The PDK used here is ASAP7 with modified .lib files: the timing, capacitance and power values were changed, while the .lef, .gds and wire RC files are unchanged. All results below are for the modified .lib, and differ from what the original PDK gives.

**src/rtl/uart_bridge_pkg.sv**
```systemverilog
// ============================================================================
// Module      : uart_bridge_pkg
// Description : Shared state encoding and protocol byte values for the UART
//               command bridge.
// Revision    : 1.0 - initial release
// ============================================================================
`default_nettype none

package uart_bridge_pkg;

    typedef enum logic [2:0] {
        S_IDLE = 3'd0,
        S_CMD  = 3'd1,
        S_ADDR = 3'd2,
        S_DATA = 3'd3,
        S_CSUM = 3'd4,
        S_BUS  = 3'd5,
        S_RESP = 3'd6
    } state_t;

    localparam logic [7:0] CMD_WR     = 8'h57;
    localparam logic [7:0] CMD_RD     = 8'h52;
    localparam logic [7:0] RSP_OK     = 8'h4B;
    localparam logic [7:0] RSP_DATA   = 8'h44;
    localparam logic [7:0] RSP_BADCMD = 8'h3F;
    localparam logic [7:0] RSP_TMO    = 8'h54;
    localparam logic [7:0] RSP_CSUM   = 8'h21;

endpackage

`default_nettype wire

```
**src/rtl/uart_bridge_timer.sv**
```systemverilog
// ============================================================================
// Module      : uart_bridge_timer
// Description : Loadable down-counter; flags expiry once it has counted the
//               loaded number of enabled cycles without a reload.
// Revision    : 1.0 - initial release
// ============================================================================
`default_nettype none

module uart_bridge_timer #(
    parameter int WIDTH = 8
) (
    input  logic             clk,
    input  logic             rst,
    input  logic             i_load,
    input  logic [WIDTH-1:0] i_load_val,
    input  logic             i_en,
    output logic             o_expired
);

    logic [WIDTH-1:0] r_count;

    always_ff @(posedge clk or posedge rst) begin
        if (rst) begin
            r_count <= '0;
        end else if (i_load) begin
            r_count <= i_load_val;
        end else if (i_en && (r_count != '0)) begin
            r_count <= r_count - 1'b1;
        end
    end

    // A reload in the same cycle always wins over expiry.
    assign o_expired = i_en && !i_load && (r_count == '0);

endmodule

`default_nettype wire

```
**src/rtl/uart_cmd_bridge.sv**
```systemverilog
// ============================================================================
// Module      : uart_cmd_bridge
// Description : Decodes register-access commands popped from a UART RX FIFO,
//               runs a req/ack register bus and pushes replies to the TX FIFO.
//               Optional trailing checksum byte: UART_BRIDGE_CHECKSUM_EN.
// Revision    : 1.0 - initial release
// ============================================================================
`default_nettype none

module uart_cmd_bridge
    import uart_bridge_pkg::*;
#(
    parameter int BUS_TIMEOUT  = 255,
    parameter int IDLE_TIMEOUT = 65535
) (
    input  logic       clk,
    input  logic       reset,
    input  logic [7:0] rx_rdata,
    input  logic       rx_empty,
    output logic       rx_rd,
    output logic [7:0] tx_wdata,
    output logic       tx_wr,
    input  logic       tx_full,
    output logic [7:0] reg_addr,
    output logic [7:0] reg_wdata,
    output logic       reg_we,
    output logic       reg_req,
    input  logic       reg_ack,
    input  logic [7:0] reg_rdata,
    output logic       busy,
    output logic [7:0] err_cnt
);

    localparam logic [7:0]  c_bus_load  = 8'(BUS_TIMEOUT);
    localparam logic [15:0] c_idle_load = 16'(IDLE_TIMEOUT);
`ifdef UART_BRIDGE_CHECKSUM_EN
    localparam state_t c_after_payload = S_CSUM;
`else
    localparam state_t c_after_payload = S_BUS;
`endif

    state_t     r_state;
    state_t     w_next;
    logic       r_pending;
    logic       r_we;
    logic [7:0] r_addr;
    logic [7:0] r_wdata;
    logic [7:0] r_resp0;
    logic [7:0] r_resp1;
    logic       r_resp_two;
    logic       r_resp_idx;
    logic [7:0] r_err_cnt;
`ifdef UART_BRIDGE_CHECKSUM_EN
    logic [7:0] r_csum;
`endif

    logic       w_rx_rd;
    logic       w_req;
    logic       w_tx_wr;
    logic       w_set_resp;
    logic [7:0] w_rsp0;
    logic [7:0] w_rsp1;
    logic       w_rsp_two;
    logic       w_err_inc;
    logic       w_in_payload;
    logic       w_bus_exp;
    logic       w_idle_exp;

    assign w_in_payload = (r_state == S_ADDR) || (r_state == S_DATA) || (r_state == S_CSUM);

    uart_bridge_timer #(.WIDTH(8)) u_bus_timer (
        .clk        (clk),
        .rst        (reset),
        .i_load     (r_state != S_BUS),
        .i_load_val (c_bus_load),
        .i_en       (r_state == S_BUS),
        .o_expired  (w_bus_exp)
    );

    // Reloaded on every captured byte so the limit is the gap between bytes.
    uart_bridge_timer #(.WIDTH(16)) u_idle_timer (
        .clk        (clk),
        .rst        (reset),
        .i_load     (!w_in_payload || r_pending),
        .i_load_val (c_idle_load),
        .i_en       (w_in_payload),
        .o_expired  (w_idle_exp)
    );

    always_ff @(posedge clk or posedge reset) begin
        if (reset) begin
            r_state <= S_IDLE;
        end else begin
            r_state <= w_next;
        end
    end

    always_comb begin
        w_next     = r_state;
        w_rx_rd    = 1'b0;
        w_req      = 1'b0;
        w_tx_wr    = 1'b0;
        w_set_resp = 1'b0;
        w_rsp0     = RSP_OK;
        w_rsp1     = 8'h00;
        w_rsp_two  = 1'b0;
        w_err_inc  = 1'b0;
        case (r_state)
            S_IDLE: begin
                if (!rx_empty && !r_pending) begin
                    w_rx_rd = 1'b1;
                    w_next  = S_CMD;
                end
            end
            S_CMD: begin
                if ((rx_rdata == CMD_WR) || (rx_rdata == CMD_RD)) begin
                    w_next = S_ADDR;
                end else begin
                    w_set_resp = 1'b1;
                    w_rsp0     = RSP_BADCMD;
                    w_err_inc  = 1'b1;
                    w_next     = S_RESP;
                end
            end
            S_ADDR: begin
                if (r_pending) begin
                    w_next = r_we ? S_DATA : c_after_payload;
                end else if (w_idle_exp) begin
                    w_next = S_IDLE;
                end else begin
                    w_rx_rd = !rx_empty;
                end
            end
            S_DATA: begin
                if (r_pending) begin
                    w_next = c_after_payload;
                end else if (w_idle_exp) begin
                    w_next = S_IDLE;
                end else begin
                    w_rx_rd = !rx_empty;
                end
            end
`ifdef UART_BRIDGE_CHECKSUM_EN
            S_CSUM: begin
                if (r_pending) begin
                    if (rx_rdata == r_csum) begin
                        w_next = S_BUS;
                    end else begin
                        w_set_resp = 1'b1;
                        w_rsp0     = RSP_CSUM;
                        w_err_inc  = 1'b1;
                        w_next     = S_RESP;
                    end
                end else if (w_idle_exp) begin
                    w_next = S_IDLE;
                end else begin
                    w_rx_rd = !rx_empty;
                end
            end
`endif
            S_BUS: begin
                w_req = !w_bus_exp;
                if (w_bus_exp) begin
                    w_set_resp = 1'b1;
                    w_rsp0     = RSP_TMO;
                    w_err_inc  = 1'b1;
                    w_next     = S_RESP;
                end else if (reg_ack) begin
                    w_set_resp = 1'b1;
                    w_rsp0     = r_we ? RSP_OK : RSP_DATA;
                    w_rsp1     = reg_rdata;
                    w_rsp_two  = !r_we;
                    w_next     = S_RESP;
                end
            end
            S_RESP: begin
                w_tx_wr = !tx_full;
                if (!tx_full && (r_resp_idx || !r_resp_two)) begin
                    w_next = S_IDLE;
                end
            end
            default: w_next = S_IDLE;
        endcase
    end

    always_ff @(posedge clk or posedge reset) begin
        if (reset) begin
            r_pending  <= 1'b0;
            r_we       <= 1'b0;
            r_addr     <= 8'h00;
            r_wdata    <= 8'h00;
            r_resp0    <= 8'h00;
            r_resp1    <= 8'h00;
            r_resp_two <= 1'b0;
            r_resp_idx <= 1'b0;
            r_err_cnt  <= 8'h00;
`ifdef UART_BRIDGE_CHECKSUM_EN
            r_csum     <= 8'h00;
`endif
        end else begin
            // rx_rdata is valid exactly one cycle after the read strobe.
            r_pending <= w_rx_rd;
            if (r_state == S_CMD) begin
                r_we <= (rx_rdata == CMD_WR);
`ifdef UART_BRIDGE_CHECKSUM_EN
                r_csum <= rx_rdata;
`endif
            end
            if ((r_state == S_ADDR) && r_pending) begin
                r_addr <= rx_rdata;
`ifdef UART_BRIDGE_CHECKSUM_EN
                r_csum <= r_csum ^ rx_rdata;
`endif
            end
            if ((r_state == S_DATA) && r_pending) begin
                r_wdata <= rx_rdata;
`ifdef UART_BRIDGE_CHECKSUM_EN
                r_csum <= r_csum ^ rx_rdata;
`endif
            end
            if (w_set_resp) begin
                r_resp0    <= w_rsp0;
                r_resp1    <= w_rsp1;
                r_resp_two <= w_rsp_two;
                r_resp_idx <= 1'b0;
            end else if ((r_state == S_RESP) && w_tx_wr) begin
                r_resp_idx <= 1'b1;
            end
            if (w_err_inc && (r_err_cnt != 8'hFF)) begin
                r_err_cnt <= r_err_cnt + 8'd1;
            end
        end
    end

    assign rx_rd     = w_rx_rd;
    assign tx_wr     = w_tx_wr;
    assign tx_wdata  = r_resp_idx ? r_resp1 : r_resp0;
    assign reg_addr  = r_addr;
    assign reg_wdata = r_wdata;
    assign reg_we    = r_we;
    assign reg_req   = w_req;
    assign busy      = (r_state != S_IDLE);
    assign err_cnt   = r_err_cnt;

endmodule

`default_nettype wire

```
**config.mk**
```make
export PLATFORM = asap7
export DESIGN_NAME = uart_cmd_bridge
export DESIGN_NICKNAME = d
export VERILOG_FILES = /design/src/rtl/uart_bridge_pkg.sv /design/src/rtl/uart_bridge_timer.sv /design/src/rtl/uart_cmd_bridge.sv
export SDC_FILE = /design/constraint.sdc
export NUM_CORES = 1
export LEC_CHECK = 0
export BC_NLDM_LIB_FILES = /design/modified/asap7sc7p5t_AO_RVT_FF_nldm_211120.lib /design/modified/asap7sc7p5t_INVBUF_RVT_FF_nldm_220122.lib /design/modified/asap7sc7p5t_OA_RVT_FF_nldm_211120.lib /design/modified/asap7sc7p5t_SIMPLE_RVT_FF_nldm_211120.lib /design/modified/asap7sc7p5t_SEQ_RVT_FF_nldm_220123.lib
export BUFFER_PORTS_ARGS = -buffer_cell BUFx2_ASAP7_75t_R
export CAP_MARGIN = 20
export CORE_ASPECT_RATIO = 1.4
export CORE_UTILIZATION = 30
export CORNER = BC
export CTS_BUF_LIST = BUFx8_ASAP7_75t_R
export CTS_CLUSTER_SIZE = 40
export DETAILED_ROUTE_END_ITERATION = 12
export GPL_TIMING_DRIVEN = 0
export PLACE_DENSITY = 0.57
export SLEW_MARGIN = 10
export SYNTH_ARGS = -nofsm -noshare
export SYNTH_HDL_FRONTEND = slang
export SYNTH_SLANG_ARGS = --single-unit
export TNS_END_PERCENT = 10
```
**constraint.sdc**
```tcl
# times in ps, capacitances in fF
create_clock -name clk -period 200 [get_ports clk]
set_input_delay 10 -clock clk [delete_from_list [all_inputs] [get_ports clk]]
set_output_delay 10 -clock clk [all_outputs]
set_load 5 [all_outputs]
```
**asap7_excerpts/config.mk**
```make
# From asap7/config.mk (excerpt)
# A value set with ?= is a default, which the design's own settings replace.
export DONT_USE_CELLS          = *x1p*_ASAP7* *xp*_ASAP7*
export DONT_USE_CELLS          += SDF* ICG*
export IO_PLACER_H             ?= M4
export IO_PLACER_V             ?= M5
export MIN_ROUTING_LAYER       ?= M2
export MIN_CLK_ROUTING_LAYER   ?= M4
export MAX_ROUTING_LAYER       ?= M7
```
**asap7_excerpts/tech.lef**
```lef
# From asap7/lef/asap7_tech_1x_201209.lef (excerpt)
LAYER M1
  TYPE ROUTING ;
  DIRECTION VERTICAL ;
  PITCH 0.036 ;
  WIDTH 0.018 ;
END M1
LAYER M2
  TYPE ROUTING ;
  DIRECTION HORIZONTAL ;
  WIDTH 0.018 ;
  PITCH 0.045 0.036 ;
END M2
LAYER M3
  TYPE ROUTING ;
  DIRECTION VERTICAL ;
  PITCH 0.036 ;
  WIDTH 0.018 ;
END M3
LAYER M4
  TYPE ROUTING ;
  DIRECTION HORIZONTAL ;
  PITCH 0.048 ;
  WIDTH 0.024 ;
END M4
LAYER M5
  TYPE ROUTING ;
  DIRECTION VERTICAL ;
  PITCH 0.048 ;
  WIDTH 0.024 ;
END M5
LAYER M6
  TYPE ROUTING ;
  DIRECTION HORIZONTAL ;
  PITCH 0.064 ;
  WIDTH 0.032 ;
END M6
LAYER M7
  TYPE ROUTING ;
  DIRECTION VERTICAL ;
  PITCH 0.064 ;
  WIDTH 0.032 ;
  TYPE ROUTING ;
  DIRECTION VERTICAL ;
END M7
# From asap7/lef/asap7sc7p5t_28_R_1x_220121a.lef (excerpt)
SITE asap7sc7p5t
  CLASS CORE ;
  SIZE 0.054 BY 0.270 ;
END asap7sc7p5t
```
**asap7_excerpts/setRC.tcl**
```tcl
# From asap7/setRC.tcl (excerpt)
# kohm/um and fF/um, for estimates until the routed wires are extracted.
set_layer_rc -layer M2 -resistance 4.62311E-02 -capacitance 1.84542E-01
set_layer_rc -layer M3 -resistance 3.63251E-02 -capacitance 1.53955E-01
set_layer_rc -layer M4 -resistance 2.03083E-02 -capacitance 1.89434E-01
set_layer_rc -layer M5 -resistance 1.93005E-02 -capacitance 1.71593E-01
set_layer_rc -layer M6 -resistance 1.18619E-02 -capacitance 1.76146E-01
set_layer_rc -layer M7 -resistance 1.25311E-02 -capacitance 1.47030E-01
set_wire_rc -signal -resistance 3.23151E-02 -capacitance 1.73323E-01
set_wire_rc -clock -resistance 5.13971E-02 -capacitance 1.44549E-01
```
**asap7_excerpts/modified/cells.lib**
```liberty
/* modified .lib (not the original values) */
/* An excerpt, not the whole library; the values are the modified ones that the flow read. Cells:
   for some kinds of gate, the type with the most total area after synthesis of the first run. It
   also covers part of the worst setup path after synthesis of the first run. Delay tables are given
   for some arcs of that path, cut to the rows and columns near its slews and loads. Of an arc's
   conditions, only those that set its delay on the path are kept. Further tables are examples, with
   their first few index points only. All files have the units and conditions of the first. Other
   cells, attributes and tables are omitted. */
/* /design/modified/asap7sc7p5t_AO_RVT_FF_nldm_211120.lib (modified) */
library (asap7sc7p5t_AO_RVT_FF_nldm_211120) {
  delay_model : table_lookup;
  capacitive_load_unit (1,ff);
  leakage_power_unit : "1pW";
  time_unit : "1ps";
  voltage_unit : "1V";
  nom_voltage : 0.77;
  lu_table_template (delay_template_7x7_x1) {
    variable_1 : input_net_transition;
    variable_2 : total_output_net_capacitance;
  }
  cell (AO21x1_ASAP7_75t_R) {
    area : 0.08748;
    leakage_power () {
      value : 133.685;
    }
    pin (Y) {
      direction : output;
      function : "(A1 * A2) + (B)";
      max_capacitance : 46.08;
      timing () {
        related_pin : "A1";
        timing_sense : positive_unate;
        timing_type : combinational;
        cell_rise (delay_template_7x7_x1) {
          index_1 ("5, 10, 20");
          index_2 ("0.72, 1.44");
          values ( \
            "12.6747, 15.0129", \
            "13.5772, 15.9192", \
            "15.0714, 17.4562" \
          );
        }
      }
    }
    pin (A1) {
      direction : input;
      capacitance : 0.700609;
    }
    pin (A2) {
      direction : input;
      capacitance : 0.716615;
    }
    pin (B) {
      direction : input;
      capacitance : 0.716943;
    }
  }
}
/* /design/modified/asap7sc7p5t_INVBUF_RVT_FF_nldm_220122.lib (modified) */
library (asap7sc7p5t_INVBUF_RVT_FF_nldm_211120) {
  lu_table_template (delay_template_7x7_x1) {
    variable_1 : input_net_transition;
    variable_2 : total_output_net_capacitance;
  }
  power_lut_template (power_template_7x7_x1) {
    variable_1 : input_transition_time;
    variable_2 : total_output_net_capacitance;
  }
  cell (BUFx2_ASAP7_75t_R) {
    area : 0.0729;
    leakage_power () {
      value : 172.218;
    }
    pin (Y) {
      direction : output;
      function : "A";
      max_capacitance : 92.16;
      timing () {
        related_pin : "A";
        timing_sense : positive_unate;
        timing_type : combinational;
        cell_rise (delay_template_7x7_x1) {
          index_1 ("5, 10");
          index_2 ("1.44, 2.88");
          values ( \
            "8.34145, 9.84477", \
            "9.34375, 10.8432" \
          );
        }
      }
    }
    pin (A) {
      direction : input;
      capacitance : 0.559731;
    }
  }
  cell (INVx1_ASAP7_75t_R) {
    area : 0.04374;
    leakage_power () {
      value : 52.1859;
    }
    pin (Y) {
      direction : output;
      function : "!A";
      max_capacitance : 46.08;
      timing () {
        related_pin : "A";
        timing_sense : negative_unate;
        timing_type : combinational;
        cell_rise (delay_template_7x7_x1) {
          index_1 ("5, 10, 20");
          index_2 ("0.72, 1.44, 2.88");
          values ( \
            "4.53029, 6.25288, 9.62597", \
            "5.8195, 7.71972, 11.0776", \
            "7.64398, 10.168, 14.1454" \
          );
        }
      }
      internal_power () {
        related_pin : "A";
        rise_power (power_template_7x7_x1) {
          index_1 ("5, 10");
          index_2 ("0.72, 1.44");
          values ( \
            "0.204509, 0.210626", \
            "0.196907, 0.200589" \
          );
        }
      }
    }
    pin (A) {
      direction : input;
      capacitance : 0.622182;
    }
  }
}
/* /design/modified/asap7sc7p5t_OA_RVT_FF_nldm_211120.lib (modified) */
library (asap7sc7p5t_OA_RVT_FF_nldm_211120) {
  lu_table_template (delay_template_7x7_x1) {
    variable_1 : input_net_transition;
    variable_2 : total_output_net_capacitance;
  }
  power_lut_template (power_template_7x7_x1) {
    variable_1 : input_transition_time;
    variable_2 : total_output_net_capacitance;
  }
  cell (OA211x2_ASAP7_75t_R) {
    area : 0.11664;
    pin (Y) {
      direction : output;
      function : "(A1 * B * C) + (A2 * B * C)";
      max_capacitance : 92.16;
      timing () {
        related_pin : "B";
        timing_sense : positive_unate;
        timing_type : combinational;
        when : "(A1 * !A2 * C)";
        cell_rise (delay_template_7x7_x1) {
          index_1 ("10, 20");
          index_2 ("2.88, 5.76");
          values ( \
            "17.4306, 20.9191", \
            "18.9896, 22.4752" \
          );
        }
      }
    }
    pin (A1) {
      direction : input;
      capacitance : 0.568224;
    }
    pin (A2) {
      direction : input;
      capacitance : 0.59894;
    }
    pin (B) {
      direction : input;
      capacitance : 0.458868;
    }
    pin (C) {
      direction : input;
      capacitance : 0.469624;
    }
  }
  cell (OA21x2_ASAP7_75t_R) {
    area : 0.10206;
    leakage_power () {
      value : 171.67;
    }
    pin (Y) {
      direction : output;
      function : "(A1 * B) + (A2 * B)";
      max_capacitance : 92.16;
      internal_power () {
        related_pin : "B";
        when : "(!A1 * A2)";
        rise_power (power_template_7x7_x1) {
          index_1 ("5, 10");
          index_2 ("1.44, 2.88, 5.76");
          values ( \
            "0.402402, 0.421024, 0.441776", \
            "0.391467, 0.408854, 0.430708" \
          );
        }
      }
    }
    pin (A1) {
      direction : input;
      capacitance : 0.649275;
    }
    pin (A2) {
      direction : input;
      capacitance : 0.680915;
    }
    pin (B) {
      direction : input;
      capacitance : 0.668137;
    }
  }
}
/* /design/modified/asap7sc7p5t_SIMPLE_RVT_FF_nldm_211120.lib (modified) */
library (asap7sc7p5t_SIMPLE_RVT_FF_nldm_250407) {
  lu_table_template (delay_template_7x7) {
    variable_1 : input_net_transition;
    variable_2 : total_output_net_capacitance;
  }
  cell (AND3x1_ASAP7_75t_R) {
    area : 0.08748;
    cell_leakage_power : 83.1822;
    leakage_power () {
      value : 83.1822;
    }
    pin (Y) {
      direction : output;
      function : "(A * B * C)";
      max_capacitance : 46.08;
    }
    pin (A) {
      direction : input;
      capacitance : 0.718654;
    }
    pin (B) {
      direction : input;
      capacitance : 0.673692;
    }
    pin (C) {
      direction : input;
      capacitance : 0.709959;
    }
  }
  cell (AND4x2_ASAP7_75t_R) {
    area : 0.11664;
    pin (Y) {
      direction : output;
      function : "(A * B * C * D)";
      max_capacitance : 92.16;
      timing () {
        related_pin : "A";
        timing_sense : positive_unate;
        timing_type : combinational;
        cell_rise (delay_template_7x7) {
          index_1 ("10, 20, 40, 80");
          index_2 ("5.76, 11.52");
          values ( \
            "33.2802, 42.173", \
            "35.8754, 44.7528", \
            "40.7596, 49.655", \
            "47.4916, 56.5471" \
          );
        }
      }
    }
    pin (A) {
      direction : input;
      capacitance : 0.722533;
    }
    pin (B) {
      direction : input;
      capacitance : 0.675006;
    }
    pin (C) {
      direction : input;
      capacitance : 0.672504;
    }
    pin (D) {
      direction : input;
      capacitance : 0.692008;
    }
  }
  cell (NAND2x1_ASAP7_75t_R) {
    area : 0.08748;
    cell_leakage_power : 81.0553;
    leakage_power () {
      value : 81.0553;
    }
    pin (Y) {
      direction : output;
      function : "(!A) + (!B)";
      max_capacitance : 46.08;
      timing () {
        related_pin : "A";
        timing_sense : negative_unate;
        timing_type : combinational;
        cell_rise (delay_template_7x7) {
          index_1 ("5, 10, 20");
          index_2 ("0.72, 1.44");
          values ( \
            "7.21209, 9.0742", \
            "8.7364, 10.6096", \
            "11.4337, 13.6625" \
          );
        }
      }
    }
    pin (A) {
      direction : input;
      capacitance : 0.884764;
    }
    pin (B) {
      direction : input;
      capacitance : 0.886051;
    }
  }
  cell (NOR2x1_ASAP7_75t_R) {
    area : 0.08748;
    cell_leakage_power : 58.7173;
    leakage_power () {
      value : 58.7173;
    }
    pin (Y) {
      direction : output;
      function : "(!A * !B)";
      max_capacitance : 46.08;
    }
    pin (A) {
      direction : input;
      capacitance : 0.91513;
    }
    pin (B) {
      direction : input;
      capacitance : 0.92752;
    }
  }
  cell (NOR3x1_ASAP7_75t_R) {
    area : 0.16038;
    pin (Y) {
      direction : output;
      function : "(!A * !B * !C)";
      max_capacitance : 46.08;
      timing () {
        related_pin : "C";
        timing_sense : negative_unate;
        timing_type : combinational;
        cell_fall (delay_template_7x7) {
          index_1 ("5, 10");
          index_2 ("1.44, 2.88, 5.76");
          values ( \
            "11.4489, 15.0581, 22.0268", \
            "12.9681, 16.5939, 23.582" \
          );
        }
      }
    }
    pin (A) {
      direction : input;
      capacitance : 1.20559;
    }
    pin (B) {
      direction : input;
      capacitance : 1.17305;
    }
    pin (C) {
      direction : input;
      capacitance : 1.14005;
    }
  }
  cell (OR3x1_ASAP7_75t_R) {
    area : 0.08748;
    cell_leakage_power : 104.842;
    leakage_power () {
      value : 104.842;
    }
    pin (Y) {
      direction : output;
      function : "(A) + (B) + (C)";
      max_capacitance : 46.08;
      timing () {
        related_pin : "A";
        timing_sense : positive_unate;
        timing_type : combinational;
        cell_rise (delay_template_7x7) {
          index_1 ("5, 10, 20");
          index_2 ("0.72, 1.44, 2.88");
          values ( \
            "5.5919, 6.75702, 8.94085", \
            "6.37963, 7.54622, 9.73426", \
            "7.45562, 8.63901, 10.857" \
          );
        }
      }
    }
    pin (A) {
      direction : input;
      capacitance : 0.522956;
    }
    pin (B) {
      direction : input;
      capacitance : 0.49055;
    }
    pin (C) {
      direction : input;
      capacitance : 0.517014;
    }
  }
  cell (TIEHIx1_ASAP7_75t_R) {
    area : 0.04374;
    cell_leakage_power : 1.17619;
    leakage_power () {
      value : 1.17619;
    }
    pin (H) {
      direction : output;
      function : "1";
    }
  }
  cell (XNOR2x2_ASAP7_75t_R) {
    area : 0.16038;
    cell_leakage_power : 251.615;
    leakage_power () {
      value : 251.615;
    }
    pin (Y) {
      direction : output;
      function : "(A * B) + (!A * !B)";
      max_capacitance : 92.16;
      timing () {
        related_pin : "A";
        timing_sense : non_unate;
        timing_type : combinational;
        cell_rise (delay_template_7x7) {
          index_1 ("5, 10");
          index_2 ("1.44, 2.88");
          values ( \
            "14.9294, 16.5619", \
            "15.7613, 17.3977" \
          );
        }
      }
    }
    pin (A) {
      direction : input;
      capacitance : 1.07142;
    }
    pin (B) {
      direction : input;
      capacitance : 1.0042;
    }
  }
}
/* /design/modified/asap7sc7p5t_SEQ_RVT_FF_nldm_220123.lib (modified) */
library (asap7sc7p5t_SEQ_RVT_FF_nldm_220123) {
  lu_table_template (delay_template_7x7) {
    variable_1 : input_net_transition;
    variable_2 : total_output_net_capacitance;
  }
  power_lut_template (passive_power_template_7x1) {
    variable_1 : input_transition_time;
  }
  cell (DFFASRHQNx1_ASAP7_75t_R) {
    area : 0.37908;
    leakage_power () {
      value : 261.219;
    }
    pin (QN) {
      direction : output;
      function : "IQN";
      max_capacitance : 46.08;
      timing () {
        related_pin : "CLK";
        timing_sense : non_unate;
        timing_type : rising_edge;
        cell_rise (delay_template_7x7) {
          index_1 ("5, 10");
          index_2 ("2.88, 5.76, 11.52");
          values ( \
            "32.4138, 39.1884, 50.7125", \
            "33.4834, 40.2566, 51.8066" \
          );
        }
      }
    }
    pin (CLK) {
      direction : input;
      capacitance : 0.533341;
      internal_power () {
        when : "(!D * !RESETN * !SETN * !QN)";
        rise_power (passive_power_template_7x1) {
          index_1 ("5, 10");
          values ( \
            "0.618825, 0.609871" \
          );
        }
      }
    }
    pin (D) {
      direction : input;
      capacitance : 0.660835;
    }
    pin (RESETN) {
      direction : input;
      capacitance : 0.851084;
    }
    pin (SETN) {
      direction : input;
      capacitance : 1.23433;
    }
    ff (IQN,IQNN) {
      clear : "!SETN";
      clocked_on : "CLK";
      next_state : "!D";
      preset : "!RESETN";
    }
  }
}
```
The following results are with the modified .lib, not the original.
==> Yosys cells after proc, flatten, opt, wreduce, memory -nomap -nowiden <==
Index checks and enable logic that the tools add are counted.
{ "classes": {"mux": 40, "n_lt_le_gt_ge": 0, "add_sub_neg": 3, "n_mul": 0, "reduce_logical": 37, "shifts": 0, "div_mod_pow": 0, "n_eq_ne": 13, "bitwise_logic": 0} }
{ "op_table": {"columns": ["cell", "count"], "rows": [
  ["two-way mux 8 bit", 6],
  ["two-way mux 16 bit", 2],
  ["two-way mux 3 bit", 9],
  ["one-hot mux 3 bit (6 select lines)", 1],
  ["equality test 8 x 7 -> 1 bit, second input constant", 2],
  ["zero test 16 bit", 1],
  ["nonzero test 16 bit", 1],
  ["subtractor 16 x 1 -> 16 bit, second input constant", 1],
  ["two-way mux 1 bit", 14],
  ["one-hot mux 7 bit (2 select lines)", 1],
  ["logical AND 1 bit", 12],
  ["equality test 3 bit, second input constant", 3],
  ["zero test 1 bit", 9],
  ["adder 8 x 1 -> 8 bit, second input constant", 1],
  ["zero test 8 bit", 1],
  ["two-way mux 4 bit", 2],
  ["!= test 8 bit, second input constant", 1],
  ["nonzero test 8 bit", 1],
  ["subtractor 8 x 1 -> 8 bit, second input constant", 1],
  ["two-way mux 7 bit", 1],
  ["equality test 3 x 2 -> 1 bit, second input constant", 2],
  ["!= test 3 bit, second input constant", 2],
  ["one-hot mux 1 bit (2 select lines)", 3],
  ["nonzero test 2 bit", 3],
  ["other kinds (8)", 13]
]} }
{ "word_totals": {"memories": 0, "rom_bits": 0, "mem_bits_rw": 0, "ff_bits": 71, "latchBits": 0, "out_inout_bits": 37, "in_bits": 21, "wordCells": 105} }

==> Longest topological paths before layout <==
Gate-level depths: netlist of the first run.
{ "logic_depth": {"word_depth": 11, "mapped_depth": 8, "ltp_nobuf": 5} }

==> Cells and area by module <==
From an unflattened synthesis of the first run, not the netlist that was laid out.
{ "hier_totals": {"cells_unflattened": 402, "area_unflattened_um2": 57.562} }
{ "by_module_without_submodules": {"columns": ["module", "area_per_inst_um2", "n_inst", "cells_each"], "rows": [
  ["uart_cmd_bridge", 34.001, 1, 238],
  ["uart_bridge_timer at u_idle_timer", 15.542, 1, 103],
  ["uart_bridge_timer at u_bus_timer", 8.019, 1, 61]
]} }

==> Worst setup path after synthesis of the first run <==
Ideal clock, no wire load.
{ "synth_path": {"path_type": "reg-to-output", "start": "reg u_idle_timer.r_count[0]", "end": "out rx_rd", "stages_incl_launch_ff": 6, "path_slack_ps": 37.8, "t_arrival_ps": 152.2, "path_cell_list": "DFFASRHQNx1 AND4x2 AND4x1 OA211x2 OA21x2 NOR3x1"} }
{ "synth_between": {"elab_chain_len": 5} }
{ "synth_lines": {"columns": ["element", "line_no", "source"], "rows": [
  ["start: declaration", "uart_bridge_timer.sv:20", "logic [WIDTH-1:0] r_count;"],
  ["start signal: assignment", "uart_bridge_timer.sv:26", "r_count <= i_load_val;"],
  ["start signal: assignment", "uart_bridge_timer.sv:28", "r_count <= r_count - 1'b1;"],
  ["zero test 16 bit", "uart_bridge_timer.sv:33", "assign o_expired = i_en && !i_load && (r_count == '0);"],
  ["logical AND 1 bit", "uart_bridge_timer.sv:33", null],
  ["two-way mux 1 bit", "uart_cmd_bridge.sv:128, uart_cmd_bridge.sv:137", null],
  ["two-way mux 1 bit", "uart_cmd_bridge.sv:135", "if (r_pending) begin"],
  ["one-hot mux 1 bit (2 select lines)", "uart_cmd_bridge.sv:108", "case (r_state)"],
  ["end: declaration", "uart_cmd_bridge.sv:20", "output logic rx_rd,"]
]} }
No other way between the ends.

==> Final worst setup path of the first run <==
{ "layout_path": {"start": "reg u_idle_timer.r_count[11]", "end": "out rx_rd"} }
The elaborated chain is that of the path after synthesis.

==> Use of the excerpt's cells after synthesis of the first run <==
{ "synth_cells_by_type": {"columns": ["lib_cell", "count", "total_area_um2"], "rows": [
  ["DFFASRHQNx1", 68, 25.777],
  ["OA21x2", 37, 3.776],
  ["INVx1", 65, 2.843],
  ["NAND2x1", 32, 2.799],
  ["AO21x1", 22, 1.925],
  ["AND3x1", 19, 1.662],
  ["XNOR2x2", 10, 1.604],
  ["OR3x1", 15, 1.312],
  ["BUFx2", 14, 1.021],
  ["OA211x2", 7, 0.816],
  ["NOR2x1", 6, 0.525],
  ["NOR3x1", 1, 0.160],
  ["AND4x2", 1, 0.117],
  ["TIEHIx1", 1, 0.044],
  ["other types (27)", 77, 9.725],
  ["all cells", 375, 54.106]
]} }

==> Slew, load and delay along the worst setup path after synthesis of the first run <==
Ideal clock, no wire load.
{ "synth_path_start": {"path_type": "reg-to-output", "launch_clock_arrival_ps": 0.0} }
{ "synth_path_arcs": {"columns": ["lib_cell", "pins", "edges", "in_slew_ps", "fanout", "load_cap_fF", "cell_delay_ps", "t_out_ps"], "rows": [
  ["DFFASRHQNx1", "CLK to QN", "rise to rise", 0.0, 5, 3.32, 32.4, 32.4],
  ["AND4x2", "A to Y", "rise to rise", 21.0, 7, 6.17, 36.7, 69.1],
  ["AND4x1", "A to Y", "rise to rise", 26.1, 2, 1.46, 26.6, 95.8],
  ["OA211x2", "B to Y", "rise to rise", 15.0, 5, 4.21, 19.8, 115.6],
  ["OA21x2", "A2 to Y", "rise to rise", 13.4, 2, 2.20, 13.8, 129.4],
  ["NOR3x1", "C to Y", "rise to fall", 8.5, 2, 5.66, 22.9, 152.2]
]} }
{ "synth_path_end": {"t_arrival_ps": 152.2, "required_ps": 190.0, "path_slack_ps": 37.8} }

The following results are with the modified .lib, not the original.
==> metrics.txt, run 1 <==
# TYPE chip_impl_metric gauge
chip_impl_metric{name="setup_tns",unit="ps"} 0
chip_impl_metric{name="m2_routed_wirelength_after_detailed_routing",unit="um"} 432
chip_impl_metric{name="critPathMaxFanout",unit=""} 5
chip_impl_info{name="setup.worst_path.class",value="flip-flop to output port"} 1
chip_impl_metric{name="post_route_cells_drive_above_1_share",unit=""} 0.3727
chip_impl_metric{name="first_global_vias",unit=""} 3950
chip_impl_metric{name="max-cap-violations",unit=""} 0
chip_impl_metric{name="crit_required",unit="ps"} 190
chip_impl_metric{name="global_route.overflow_total",unit=""} 0
chip_impl_metric{name="initial_core_util",unit=""} 0.3061
chip_impl_metric{name="vias",unit=""} 4004
chip_impl_info{name="synth-main-ff-cell",value="DFFASRHQNx1_ASAP7_75t_R"} 1
chip_impl_info{name="crit-reg2reg-capture",value="err_cnt[4]"} 1
chip_impl_info{name="timing.critical_path.to_type",value="output port"} 1
chip_impl_metric{name="global_route_wire_length_before_repair",unit="mm"} 1.915
chip_impl_metric{name="power.density_cell_area",unit="nW/um^2"} 48390
chip_impl_metric{name="rr_worst_depth",unit=""} 5
chip_impl_info{name="synth_top_cells_by_area",value="DFFASRHQNx1_ASAP7_75t_R 48%, OA21x2_ASAP7_75t_R 7.0%, INVx1_ASAP7_75t_R 5.3%"} 1
chip_impl_metric{name="io_pins",unit=""} 58
chip_impl_metric{name="post_synth.cell_area_avg",unit="um^2"} 0.1443
chip_impl_metric{name="max_slew.worst_pin.slew",unit="ps"} 108.0
chip_impl_metric{name="synth_instances",unit=""} 375
chip_impl_metric{name="place_area",unit="um^2"} 64.91
chip_impl_info{name="worst_hold_path_type",value="input pin to flip-flop"} 1
chip_impl_metric{name="fin_area",unit="um^2"} 69.14
chip_impl_metric{name="synth-seq-area-share",unit=""} 0.4764
chip_impl_metric{name="detail_route.vias_per_cell",unit=""} 6.085
chip_impl_info{name="whs_endpoint",value="reg_wdata[1]"} 1
chip_impl_metric{name="clk-insertion-delay-late",unit="ps"} 27
chip_impl_metric{name="final_layout_net_count",unit=""} 558
chip_impl_metric{name="report.final.setup_viol",unit=""} 0
chip_impl_metric{name="drt_iter0_markers",unit=""} 91
chip_impl_metric{name="die_extent_in_x",unit="um"} 13.35
chip_impl_info{name="cts_root_buffer",value="BUFx8_ASAP7_75t_R"} 1
chip_impl_info{name="start_kind",value="flip-flop"} 1
chip_impl_metric{name="cts.reportedPaths.clkPinSlew",unit="ps"} 9
chip_impl_metric{name="slew_limit_headroom",unit=""} 0.6625
chip_impl_metric{name="final.period_utilization",unit=""} 0.9649
chip_impl_metric{name="row_count",unit=""} 58
chip_impl_metric{name="drt_first_pass_iters",unit=""} 4
chip_impl_metric{name="cts_inserted_buffers",unit=""} 9
chip_impl_info{name="cts_tree",value="done"} 1
chip_impl_metric{name="worst_reg_to_reg_setup_slack",unit="ps"} 35
chip_impl_info{name="worst_hold_startpoint",value="rx_rdata[1]"} 1
chip_impl_metric{name="m4_wire_length",unit="um"} 75
chip_impl_metric{name="vdd_drop_max",unit="uV"} 11830
chip_impl_metric{name="groute.usage.overall",unit=""} 0.06168
chip_impl_metric{name="dieHeight",unit="um"} 17.89
chip_impl_metric{name="m3WireLength",unit="um"} 626
chip_impl_metric{name="diodes",unit=""} 0
chip_impl_metric{name="route.final.wire_length",unit="mm"} 1.159
chip_impl_metric{name="synth_top_cell_area_share",unit=""} 0.4764
chip_impl_metric{name="max_clock_freq",unit="MHz"} 5182
chip_impl_metric{name="grt_max_degree",unit=""} 39
chip_impl_metric{name="synth-seq-cells",unit=""} 68
chip_impl_metric{name="dp.cells",unit=""} 616
chip_impl_metric{name="place.detailed.hpwl",unit="um"} 849.7
chip_impl_metric{name="area_delta_synth_final",unit="%"} 27.78
chip_impl_info{name="rsz0062_at_grt",value="no"} 1
chip_impl_info{name="post-synth-top-count-cell",value="DFFASRHQNx1_ASAP7_75t_R"} 1
chip_impl_metric{name="critical_path_arrival",unit="ps"} 183
chip_impl_metric{name="detail_route.drc_violations",unit=""} 0
chip_impl_metric{name="numPortBuffers",unit=""} 57
chip_impl_metric{name="synth.cell_area",unit="um^2"} 54.11
chip_impl_metric{name="synth-warning-count",unit=""} 1
chip_impl_info{name="synth.largest_area_cell",value="DFFASRHQNx1_ASAP7_75t_R"} 1
chip_impl_info{name="timing.rr.start",value="u_bus_timer.r_count[0]"} 1
chip_impl_metric{name="routed_wire_length_per_instance",unit="um"} 1.761
chip_impl_info{name="synth.cells.most_frequent",value="68 x DFFASRHQNx1_ASAP7_75t_R, 65 x INVx1_ASAP7_75t_R, 37 x OA21x2_ASAP7_75t_R, 32 x NAND2x1_ASAP7_75t_R, 22 x AO21x1_ASAP7_75t_R"} 1
chip_impl_metric{name="layout.cells.non_filler",unit=""} 658
chip_impl_metric{name="place_worst_setup_slack",unit="ps"} 20.92
chip_impl_metric{name="ctsHtreeMaxLevel",unit=""} 3
chip_impl_metric{name="gpl.final_weighted_congestion",unit=""} 0.5348
chip_impl_metric{name="minimum_clock_period_after_layout",unit="ps"} 193.0
chip_impl_metric{name="core_region_area",unit="um^2"} 176.7
chip_impl_metric{name="leakage",unit="nW"} 54.94
chip_impl_metric{name="ctsLongestPathBuffers",unit=""} 2
chip_impl_metric{name="antenna_violating_nets_left",unit=""} 0
chip_impl_metric{name="num-fill-cells",unit=""} 876
chip_impl_metric{name="timing_hold_violations_final",unit=""} 0
chip_impl_metric{name="slew_viol_final",unit=""} 0
chip_impl_metric{name="setup_slack",unit="ps"} 7.029
chip_impl_metric{name="clock-sinks",unit=""} 68
chip_impl_metric{name="asyncSetResetFlopFracSynth",unit=""} 1.000
chip_impl_info{name="run_status",value="completed"} 1
chip_impl_metric{name="unique_cell_type_count_in_the_yosys_netlist",unit=""} 41
chip_impl_metric{name="die-area",unit="um^2"} 238.8
chip_impl_metric{name="worstHoldPathCells",unit=""} 3
chip_impl_metric{name="timing.clock.skew",unit="ps"} 1.871
==> area by class of cell <==
class,instances,area [um^2],area share
sequential,68,25.78,0.3728
multi-input combinational,224,24.16,0.3494
timing repair buffer,84,6.503,0.09405
tap,116,3.383,0.04892
tie,68,2.974,0.04302
inverter,65,2.858,0.04133
clock buffer,9,1.575,0.02278
buffer,17,1.312,0.01898
clock inverter,7,0.5978,0.008646
==> registers in the layout, summed over array words and instances, names as in the netlist <==
name / count
r_state: 3
err_cnt: 8
u_bus_timer.r_count: 8
r_pending: 1
u_idle_timer.r_count: 16
r_resp1: 8
r_resp_idx: 1
reg_addr: 8
reg_wdata: 8
r_resp_two: 1
reg_we: 1
r_resp0: 5
==> report_power, final <==
group          leakage (nW)  switching [W]  internal [W]  total, W
Combinational          40.3       0.000691      0.000756   0.00145
Clock                  3.42       0.000222      0.000281  0.000503
Sequential             11.2       0.000108       0.00129   0.00140
Total                  54.9        0.00102       0.00233   0.00335
==> layout by cell type, fill, tap and decap left out, types with 2 or more instances in the layout <==
master                   Yosys  final
AO31x2_ASAP7_75t_R           3      3
OR2x2_ASAP7_75t_R            3      3
AO211x2_ASAP7_75t_R          3      3
AO32x1_ASAP7_75t_R           9      9
BUFx8_ASAP7_75t_R            0      9
AND4x2_ASAP7_75t_R           1      2
INVx5_ASAP7_75t_R            0      2
INVx4_ASAP7_75t_R            0      3
INVx1_ASAP7_75t_R           65     64
NOR2x1_ASAP7_75t_R           6      6
OA21x2_ASAP7_75t_R          37     37
AOI211x1_ASAP7_75t_R         2      2
BUFx2_ASAP7_75t_R           14     88
AND4x1_ASAP7_75t_R           6      5
XNOR2x2_ASAP7_75t_R         10     10
OA22x2_ASAP7_75t_R           2      2
INVx2_ASAP7_75t_R            0      2
OAI21x1_ASAP7_75t_R          7      7
AND3x1_ASAP7_75t_R          19     18
DFFASRHQNx1_ASAP7_75t_R     68     68
OR4x1_ASAP7_75t_R            7      7
AND2x2_ASAP7_75t_R           8      8
NAND3x1_ASAP7_75t_R          3      3
OR3x1_ASAP7_75t_R           15     15
AOI21x1_ASAP7_75t_R          7      7
BUFx3_ASAP7_75t_R            2     11
NAND2x1_ASAP7_75t_R         32     32
OR5x1_ASAP7_75t_R            2      2
OA211x2_ASAP7_75t_R          7      7
TIEHIx1_ASAP7_75t_R          1     68
AO21x1_ASAP7_75t_R          22     22
==> worst max-delay path, stage by stage, from the launching register on <==
cell	delay, ps
DFFASRHQNx1_ASAP7_75t_R	33
AND4x2_ASAP7_75t_R	30
AND4x1_ASAP7_75t_R	27
OA211x2_ASAP7_75t_R	21
OA21x2_ASAP7_75t_R	14
NOR3x1_ASAP7_75t_R	14
BUFx2_ASAP7_75t_R	15
==> worst max path at each step <==
stage,from,cells past startpoint,slack [ps],endpoint
CTS,u_idle_timer.r_count[10],6,0.4,rx_rd
detailed placement,u_idle_timer.r_count[0],6,21,rx_rd
global placement,u_idle_timer.r_count[0],6,22,rx_rd
finish,u_idle_timer.r_count[11],6,7,rx_rd
global route,u_idle_timer.r_count[1],6,0.6,rx_rd
floorplan,u_idle_timer.r_count[0],5,38,rx_rd
==> stage by stage <==
stage | hold slack [ps] | total power, W | utilization
2_1_floorplan | 12.85 | 0.002573 | -
3_3_place_gp | 22.51 | 0.002851 | 0.3654
3_5_place_dp | 22.81 | 0.002856 | 0.3673
4_1_cts | 0.07570 | 0.003366 | 0.3872
5_1_grt | 2.100 | 0.003436 | 0.3912
6_report | 2.640 | 0.003346 | 0.3912
==> routing by layer <==
metal,share of wire,global-route usage
M7,0,0
M6,0,0
M5,0.022,0.01482
M4,0.065,0.02118
M3,0.54,0.1355
M2,0.37,0.1278
==> logic make-up after synthesis <==
family | Yosys count | share of synthesized area
XOR/XNOR | 11 | 0.03261
AND/OR/NAND/NOR | 111 | 0.1975
AO/OA/AOI/OAI | 102 | 0.2158
flip-flops | 68 | 0.4764
other | 1 | 0.0008084
buffers and inverters | 82 | 0.07680
==> what timing repair did <==
action,CTS,global route
pin swaps,1,1
hold buffers,16,1
resized for setup,1,1
endpoints found under the hold margin,25,1
setup endpoints to repair,1,1
setup buffers,2,7
(Power assumes the default switching activity.)
==> run 2, diff against run 1 <==
- ABC_AREA: default -> 1
- CELL_PAD_IN_SITES_DETAIL_PLACEMENT: default -> 1
- CELL_PAD_IN_SITES_GLOBAL_PLACEMENT: default -> 2
- PLACE_DENSITY: 0.57 -> 0.74
- REMOVE_ABC_BUFFERS: default -> 1
The following results are with the modified .lib, not the original.
==> run 2 against run 1 <==
Net effect: final area up 1.1%; synthesized cell count up 9.9%; critical endpoint is now u_idle_timer.r_count[14]; via count down 4.9%; die area up 3.1%; routed wire length down 4.8%; largest cell class unchanged.
==> metrics.txt, run 2 <==
# TYPE chip_impl_metric gauge
chip_impl_metric{name="setup_slack",unit="ps"} 12.39
chip_impl_metric{name="detail_route.vias_per_cell",unit=""} 5.559
chip_impl_metric{name="minimum_clock_period_after_layout",unit="ps"} 187.6
chip_impl_metric{name="drt_iter0_markers",unit=""} 62
chip_impl_metric{name="place.detailed.hpwl",unit="um"} 854.1
chip_impl_info{name="crit_family",value="simple AND/OR/NAND/NOR gates"} 1
chip_impl_metric{name="vdd_drop_max",unit="uV"} 8592
chip_impl_metric{name="groute.usage.overall",unit=""} 0.05866
chip_impl_metric{name="gpl.final_weighted_congestion",unit=""} 0.5140
chip_impl_metric{name="synth-warning-count",unit=""} 1
chip_impl_metric{name="unique_cell_type_count_in_the_yosys_netlist",unit=""} 29
chip_impl_info{name="layout.cells.most_common_list",value="91 x INVx1_ASAP7_75t_R, 83 x BUFx2_ASAP7_75t_R, 68 x DFFASRHQNx1_ASAP7_75t_R, 68 x TIEHIx1_ASAP7_75t_R, 43 x NAND2x1_ASAP7_75t_R"} 1
chip_impl_metric{name="max_clock_freq",unit="MHz"} 5330
chip_impl_metric{name="ctsHtreeMaxLevel",unit=""} 3
chip_impl_metric{name="final-seq-area",unit="um^2"} 25.78
chip_impl_metric{name="critical_path_arrival",unit="ps"} 203
chip_impl_metric{name="clock-sinks",unit=""} 68
chip_impl_metric{name="num-fill-cells",unit=""} 1142
chip_impl_metric{name="global_route_wire_length_before_repair",unit="mm"} 1.838
chip_impl_info{name="start_kind",value="flip-flop"} 1
chip_impl_metric{name="numPortBuffers",unit=""} 57
chip_impl_metric{name="synth-seq-cells",unit=""} 68
chip_impl_info{name="synth.cells.most_frequent",value="92 x INVx1_ASAP7_75t_R, 68 x DFFASRHQNx1_ASAP7_75t_R, 43 x NAND2x1_ASAP7_75t_R, 31 x OAI21x1_ASAP7_75t_R, 28 x AO21x1_ASAP7_75t_R"} 1
chip_impl_metric{name="diodes",unit=""} 0
chip_impl_info{name="cts_tree",value="done"} 1
chip_impl_metric{name="route.final.wire_length",unit="mm"} 1.103
chip_impl_metric{name="synth-seq-area-share",unit=""} 0.4598
chip_impl_metric{name="setup_tns",unit="ps"} 0
chip_impl_info{name="worst_hold_path_type",value="input pin to flip-flop"} 1
chip_impl_metric{name="ctsLongestPathBuffers",unit=""} 2
chip_impl_metric{name="dieHeight",unit="um"} 18.17
chip_impl_metric{name="critPathMaxFanout",unit=""} 12
chip_impl_metric{name="initial_core_util",unit=""} 0.3060
chip_impl_metric{name="synth_top_cell_area_share",unit=""} 0.4598
chip_impl_metric{name="area_delta_synth_final",unit="%"} 24.68
chip_impl_metric{name="drt_first_pass_iters",unit=""} 3
chip_impl_metric{name="detail_route.drc_violations",unit=""} 0
chip_impl_metric{name="antenna_violating_nets_left",unit=""} 0
chip_impl_metric{name="vias",unit=""} 3808
chip_impl_info{name="synth-main-ff-cell",value="DFFASRHQNx1_ASAP7_75t_R"} 1
chip_impl_metric{name="die_extent_in_x",unit="um"} 13.55
chip_impl_metric{name="max-cap-violations",unit=""} 0
chip_impl_metric{name="row_count",unit=""} 59
chip_impl_metric{name="crit_required",unit="ps"} 215
chip_impl_metric{name="core_region_area",unit="um^2"} 183.2
chip_impl_metric{name="cts.reportedPaths.clkPinSlew",unit="ps"} 9
chip_impl_metric{name="slew_limit_headroom",unit=""} 0.7037
chip_impl_metric{name="place_worst_setup_slack",unit="ps"} 14.52
chip_impl_info{name="run_status",value="completed"} 1
chip_impl_info{name="critical_path.slowest_cell",value="DFFASRHQNx1_ASAP7_75t_R"} 1
chip_impl_metric{name="post_synth.cell_area_avg",unit="um^2"} 0.1361
chip_impl_info{name="setup.worst_path.class",value="flip-flop to flip-flop"} 1
chip_impl_info{name="crit_chain",value="INVx3, NAND2x1, OAI21x1, NAND2x1, INVx1, NAND2x1, OAI21x1, INVx1"} 1
chip_impl_info{name="largest_register",value="u_idle_timer.r_count"} 1
chip_impl_info{name="crit_path_frequent_cell",value="NAND2x1_ASAP7_75t_R"} 1
chip_impl_metric{name="xor_and_xnor_fraction_of_the_mapped_netlist_area",unit=""} 0.06008
chip_impl_info{name="final_common_cell",value="INVx1_ASAP7_75t_R"} 1
chip_impl_metric{name="die-area",unit="um^2"} 246.3
chip_impl_metric{name="cts_inserted_buffers",unit=""} 9
chip_impl_metric{name="worst_path_bufs_invs",unit=""} 3
chip_impl_info{name="synth_comb_area_leader",value="simple AND/OR/NAND/NOR gates"} 1
chip_impl_info{name="timing.rr.start",value="r_state[1]"} 1
chip_impl_metric{name="number_of_flip_flops_under_the_largest_register_name",unit=""} 16
chip_impl_metric{name="multi_input_comb_area",unit="um^2"} 24.29
chip_impl_metric{name="final.period_utilization",unit=""} 0.9380
chip_impl_metric{name="worst_path_largest_cell_delay",unit="ps"} 45
chip_impl_metric{name="final_layout_net_count",unit=""} 583
chip_impl_metric{name="grt.m3_usage",unit=""} 0.1273
chip_impl_metric{name="io_pins",unit=""} 58
chip_impl_metric{name="simple_gate_portion_of_the_synthesized_area",unit=""} 0.2096
chip_impl_metric{name="post_route_cells_drive_above_1_share",unit=""} 0.3228
chip_impl_info{name="post-synth-top-count-cell",value="INVx1_ASAP7_75t_R"} 1
chip_impl_metric{name="groute.layer.m2.usage",unit=""} 0.1189
chip_impl_metric{name="synth-compound-area-share",unit=""} 0.1636
chip_impl_metric{name="global_route.overflow_total",unit=""} 0
chip_impl_metric{name="leakage",unit="nW"} 53.95
chip_impl_info{name="rsz0062_at_grt",value="no"} 1
chip_impl_metric{name="final_util",unit=""} 0.3815
chip_impl_info{name="synth.largest_area_cell",value="DFFASRHQNx1_ASAP7_75t_R"} 1
chip_impl_metric{name="max_slew.worst_pin.slew",unit="ps"} 94.81
chip_impl_info{name="worst_hold_startpoint",value="rx_rdata[6]"} 1
chip_impl_metric{name="asyncSetResetFlopFracSynth",unit=""} 1.000
chip_impl_metric{name="grt_max_degree",unit=""} 33
chip_impl_metric{name="finalHoldWorstSlack",unit="ps"} 1.713
chip_impl_metric{name="first_global_vias",unit=""} 3880
chip_impl_info{name="grt_most_used_layer",value="M3"} 1
chip_impl_metric{name="routed_wire_length_per_instance",unit="um"} 1.610
chip_impl_metric{name="arithmetic_cell_share_of_the_synthesized_area_counting_full_adders_half_adders_and_majority_gates",unit=""} 0
chip_impl_metric{name="globalRoutem4Util",unit=""} 0.01853
chip_impl_info{name="timing.critical_path.to_type",value="flip-flop"} 1
chip_impl_info{name="synth_top_cells_by_area",value="DFFASRHQNx1_ASAP7_75t_R 46%, INVx1_ASAP7_75t_R 7.2%, NAND2x1_ASAP7_75t_R 6.7%"} 1
chip_impl_metric{name="synth_instances",unit=""} 412
chip_impl_metric{name="cts_resized",unit=""} 0
chip_impl_metric{name="report.final.setup_viol",unit=""} 0
chip_impl_metric{name="clk-insertion-delay-late",unit="ps"} 26
chip_impl_metric{name="synth.cell_area",unit="um^2"} 56.06
chip_impl_metric{name="timing.clock.skew",unit="ps"} 1.995
chip_impl_metric{name="power.density_cell_area",unit="nW/um^2"} 46960
chip_impl_metric{name="timing_hold_violations_final",unit=""} 0
chip_impl_metric{name="slew_viol_final",unit=""} 0
chip_impl_info{name="cts_root_buffer",value="BUFx8_ASAP7_75t_R"} 1
chip_impl_info{name="worst_setup_path_startpoint",value="r_state[1]"} 1
[run 2: power by group]
part / total (W) / internal (W) / switching (W)
Combinational: 0.00135 / 0.000641 / 0.000709
Sequential: 0.00143 / 0.00130 / 0.000132
Clock: 0.000502 / 0.000282 / 0.000220
Total: 0.00328 / 0.00222 / 0.00106
[run 2: path summary, 6_finish.rpt]
kind | endpoint | slack (ps) | depth (start not counted)
hold / removal | reg_addr[6] | 2 | 3
setup / recovery | u_idle_timer.r_count[14] | 12 | 8
min in group asynchronous | reg_addr[6] | 4 | 4
hold reg to reg | r_resp1[2] | 25 | 1
max in group asynchronous | r_state[2] | 142 | 6
setup reg to reg | u_idle_timer.r_count[14] | 12 | 8
[run 2: worst reg2reg max path: cells and delay by family, from the launching register on]
family | cells | stage delay [ps]
flops | 1 | 45
buf+inv | 3 | 47
compound gates | 2 | 16
simple gates | 3 | 69
[run 2: timing repair]
item / CTS / global route
endpoints found under the hold margin: 24 / 0
setup endpoints to repair: 0 / 0
setup buffers: 0 / 0
hold buffers: 26 / 0
[run 2: per-stage QoR]
step	power [W]	std cells	area, um^2
floorplan	0.002514	466	57.58
global placement	0.002789	641	65.17
detailed placement	0.002800	643	65.83
CTS	0.003313	685	69.90
global route	0.003379	685	69.90
finish	0.003282	685	69.90
[run 2: area by class of cell]
class,count,area share
clock buffers,9,0.02253
clock inverters,7,0.008552
inverters,100,0.06508
multi-input cells,230,0.3475
flip-flops and latches,68,0.3688
well taps,118,0.04923
tie cells,68,0.04255
repair buffers,85,0.09574
[run 2: cells by family after synthesis]
family	after synthesis
flip-flops	68
AO/OA/AOI/OAI	85
buffers and inverters	113
AND/OR/NAND/NOR	124
XOR/XNOR	21
other	1
[run 2: per-layer routing]
metal,vias to the layer above,routed length [um]
M1,1496,-
M2,2147,414
M3,122,585
M4,43,58
M5,0,44
M6,0,0
M7,-,0
==> run 3, diff against run 2 <==
--- a/config.mk
+++ b/config.mk
@@ -20,3 +20,3 @@
 export GPL_TIMING_DRIVEN = 0
-export PLACE_DENSITY = 0.74
+export PLACE_DENSITY = 0.77
 export REMOVE_ABC_BUFFERS = 1
==> constraint.sdc (replaced) <==
# times in ps, capacitances in fF
create_clock -name clk -period 170 [get_ports clk]
set_input_delay 0 -clock clk [delete_from_list [all_inputs] [get_ports clk]]
set_output_delay 0 -clock clk [all_outputs]
set_load 5 [all_outputs]
The following results are with the modified .lib, not the original.
==> run 3 against run 2 <==
Net effect: die area unchanged; routed wire length up 0.82%; critical path depth down 1; highest routed layer unchanged; largest cell class unchanged; setup slack worse by 5.1 ps; sequential power up 17%; critical path type is now flip-flop to output port; cell count up 3.1%; global-route usage about the same; via count up 2.4%; register-to-register slack about the same; sequential share of layout area down 0.75 points.
==> metrics.txt, run 3 (same netlist as run 2, synthesis figures left out) <==
# TYPE chip_impl_metric gauge
chip_impl_metric{name="timing_hold_violations_final",unit=""} 0
chip_impl_metric{name="routed_wire_length_per_instance",unit="um"} 1.575
chip_impl_metric{name="timing.clock.skew",unit="ps"} 2.331
chip_impl_metric{name="gpl.final_weighted_congestion",unit=""} 0.5104
chip_impl_metric{name="io_pins",unit=""} 58
chip_impl_metric{name="row_count",unit=""} 59
chip_impl_info{name="rsz0062_at_grt",value="no"} 1
chip_impl_metric{name="post_route_cells_drive_above_1_share",unit=""} 0.3520
chip_impl_info{name="setup.worst_path.class",value="flip-flop to output port"} 1
chip_impl_metric{name="critical_path_arrival",unit="ps"} 163
chip_impl_metric{name="ctsLongestPathBuffers",unit=""} 2
chip_impl_metric{name="detail_route.vias_per_cell",unit=""} 5.524
chip_impl_metric{name="power_frac_seq",unit=""} 0.429
chip_impl_metric{name="vias",unit=""} 3900
chip_impl_metric{name="critPathMaxFanout",unit=""} 7
chip_impl_metric{name="global_route.overflow_total",unit=""} 0
chip_impl_metric{name="power.net_switching",unit="W"} 0.001245
chip_impl_metric{name="worst_reg_to_reg_setup_slack",unit="ps"} 11
chip_impl_metric{name="grt_max_degree",unit=""} 39
chip_impl_metric{name="report.final.setup_viol",unit=""} 0
chip_impl_metric{name="worstHoldPathCells",unit=""} 4
chip_impl_metric{name="clock_power_share",unit=""} 0.146
chip_impl_info{name="cts_root_buffer",value="BUFx8_ASAP7_75t_R"} 1
chip_impl_info{name="timing.critical_path.to_type",value="output port"} 1
chip_impl_metric{name="clk-insertion-delay-late",unit="ps"} 27
chip_impl_metric{name="cts_inserted_buffers",unit=""} 9
chip_impl_metric{name="number_of_flip_flops_under_the_largest_register_name",unit=""} 16
chip_impl_info{name="run_status",value="completed"} 1
chip_impl_metric{name="final.period_utilization",unit=""} 0.9572
chip_impl_info{name="worst_hold_startpoint",value="rx_rdata[0]"} 1
chip_impl_metric{name="power.density_cell_area",unit="nW/um^2"} 54600
chip_impl_metric{name="route.final.wire_length",unit="mm"} 1.112
chip_impl_metric{name="drt_first_pass_iters",unit=""} 2
chip_impl_metric{name="area_delta_synth_final",unit="%"} 27.26
chip_impl_metric{name="cell_int_power",unit="W"} 0.002651
chip_impl_metric{name="vdd_drop_max",unit="uV"} 10530
chip_impl_info{name="final_common_cell",value="BUFx2_ASAP7_75t_R"} 1
chip_impl_metric{name="drt_iter0_markers",unit=""} 57
chip_impl_metric{name="final_layout_net_count",unit=""} 606
chip_impl_metric{name="m3WireLength",unit="um"} 607
chip_impl_metric{name="core_region_area",unit="um^2"} 183.2
chip_impl_metric{name="sw_frac_of_total",unit=""} 0.3195
chip_impl_metric{name="clock-sinks",unit=""} 68
chip_impl_metric{name="slew_viol_final",unit=""} 0
chip_impl_info{name="timing.rr.start",value="r_state[0]"} 1
chip_impl_metric{name="dieHeight",unit="um"} 18.17
chip_impl_metric{name="detail_route.drc_violations",unit=""} 0
chip_impl_metric{name="combinational_share_of_power",unit=""} 0.425
chip_impl_metric{name="first_global_vias",unit=""} 4033
chip_impl_metric{name="groute.usage.overall",unit=""} 0.05888
chip_impl_info{name="cts_tree",value="done"} 1
chip_impl_info{name="largest_register",value="u_idle_timer.r_count"} 1
chip_impl_info{name="whs_endpoint",value="reg_addr[0]"} 1
chip_impl_metric{name="initial_core_util",unit=""} 0.3060
chip_impl_metric{name="m2_routed_wirelength_after_detailed_routing",unit="um"} 405
chip_impl_metric{name="diodes",unit=""} 0
chip_impl_metric{name="die_extent_in_x",unit="um"} 13.55
chip_impl_metric{name="antenna_violating_nets_left",unit=""} 0
chip_impl_metric{name="slew_limit_headroom",unit=""} 0.6838
chip_impl_metric{name="minimum_clock_period_after_layout",unit="ps"} 162.7
chip_impl_metric{name="ctsHtreeMaxLevel",unit=""} 3
chip_impl_metric{name="m4_wire_length",unit="um"} 62
chip_impl_metric{name="setup_tns",unit="ps"} 0
chip_impl_metric{name="cts.reportedPaths.clkPinSlew",unit="ps"} 8
chip_impl_metric{name="place.detailed.hpwl",unit="um"} 834.9
chip_impl_metric{name="final_util",unit=""} 0.3894
chip_impl_metric{name="max_clock_freq",unit="MHz"} 6146
chip_impl_metric{name="rr_worst_depth",unit=""} 8
chip_impl_metric{name="crit_required",unit="ps"} 170
chip_impl_metric{name="die-area",unit="um^2"} 246.3
chip_impl_info{name="worst_hold_path_type",value="input pin to flip-flop"} 1
chip_impl_info{name="layout.cells.most_common_list",value="105 x BUFx2_ASAP7_75t_R, 90 x INVx1_ASAP7_75t_R, 68 x DFFASRHQNx1_ASAP7_75t_R, 68 x TIEHIx1_ASAP7_75t_R, 42 x NAND2x1_ASAP7_75t_R"} 1
chip_impl_info{name="crit-reg2reg-capture",value="err_cnt[0]"} 1
chip_impl_metric{name="numPortBuffers",unit=""} 57
chip_impl_metric{name="max_slew.worst_pin.slew",unit="ps"} 101.2
chip_impl_metric{name="leakage",unit="nW"} 55.66
chip_impl_metric{name="max-cap-violations",unit=""} 0
chip_impl_info{name="start_kind",value="flip-flop"} 1
chip_impl_metric{name="global_route_wire_length_before_repair",unit="mm"} 1.851
## run 3: how the worst max path moves through the flow
stage | startpoint | to | slack (ps) | cells past startpoint
floorplan | r_state[1] | u_idle_timer.r_count[8] | 2 | 7
global placement | r_state[1] | u_idle_timer.r_count[8] | -12 | 6
detailed placement | r_state[1] | u_idle_timer.r_count[14] | -13 | 8
CTS | r_state[1] | rx_rd | -0.4 | 8
global route | u_idle_timer.r_count[0] | rx_rd | 0.7 | 7
finish | u_idle_timer.r_count[0] | rx_rd | 7 | 7
## run 3: timing repair
| action | 4_1_cts | 5_1_grt |
|---|---|---|
| hold endpoints to repair | 24 | 0 |
| setup buffers | 0 | 2 |
| hold buffers | 48 | 0 |
| setup endpoints to repair | 17 | 10 |
| pin swaps | 0 | 0 |
| resized for setup | 3 | 0 |
## run 3: through the flow
stage | instances | power [W] | hold slack [ps] | cell area [um^2] | setup slack (ps)
2_1_floorplan | 466 | 0.002958 | 1.556 | 57.58 | 2.396
3_3_place_gp | 641 | 0.003273 | 9.539 | 65.17 | -12.39
3_5_place_dp | 642 | 0.003286 | 9.545 | 65.51 | -13.49
4_1_cts | 704 | 0.003903 | 0.1024 | 71.11 | -0.3625
5_1_grt | 706 | 0.004009 | 0.2219 | 71.34 | 0.7028
6_report | 706 | 0.003895 | 0.6863 | 71.34 | 7.280
## run 3: cell type report
cell class	count	area, um^2
inverters	100	4.564
clock inverters	5	0.4374
repair buffers	108	8.209
fillers	1174	111.9
well taps	118	3.441
flip-flops and latches	68	25.78
clock buffers	9	1.575
tie cells	68	2.974
multi-input cells	230	24.36
## run 3: power groups by stage
stage	Clock (W)	Combinational (W)	Sequential, W
6_report	0.000568	0.00165	0.00167
5_1_grt	0.000594	0.00173	0.00169
4_1_cts	0.000576	0.00164	0.00169
3_5_place_dp	0	0.00158	0.00170
3_3_place_gp	0	0.00156	0.00171
2_1_floorplan	0	0.00127	0.00169
## run 3: critical path, stage by stage (launching register included)
cell                     delay [ps]
DFFASRHQNx1_ASAP7_75t_R          34
NAND2x1_ASAP7_75t_R              15
OR2x2_ASAP7_75t_R                14
OR4x1_ASAP7_75t_R                20
OAI21x1_ASAP7_75t_R              11
NAND2x1_ASAP7_75t_R               9
AND2x2_ASAP7_75t_R               18
BUFx2_ASAP7_75t_R                13
## run 3: per-layer routing
metal,vias to the layer above,GRT usage,part of all wire
M1,1540,-,-
M2,2195,0.1164,0.36
M3,122,0.1320,0.55
M4,43,0.01738,0.056
M5,0,0.01983,0.033
M6,0,0,0
M7,-,0,0
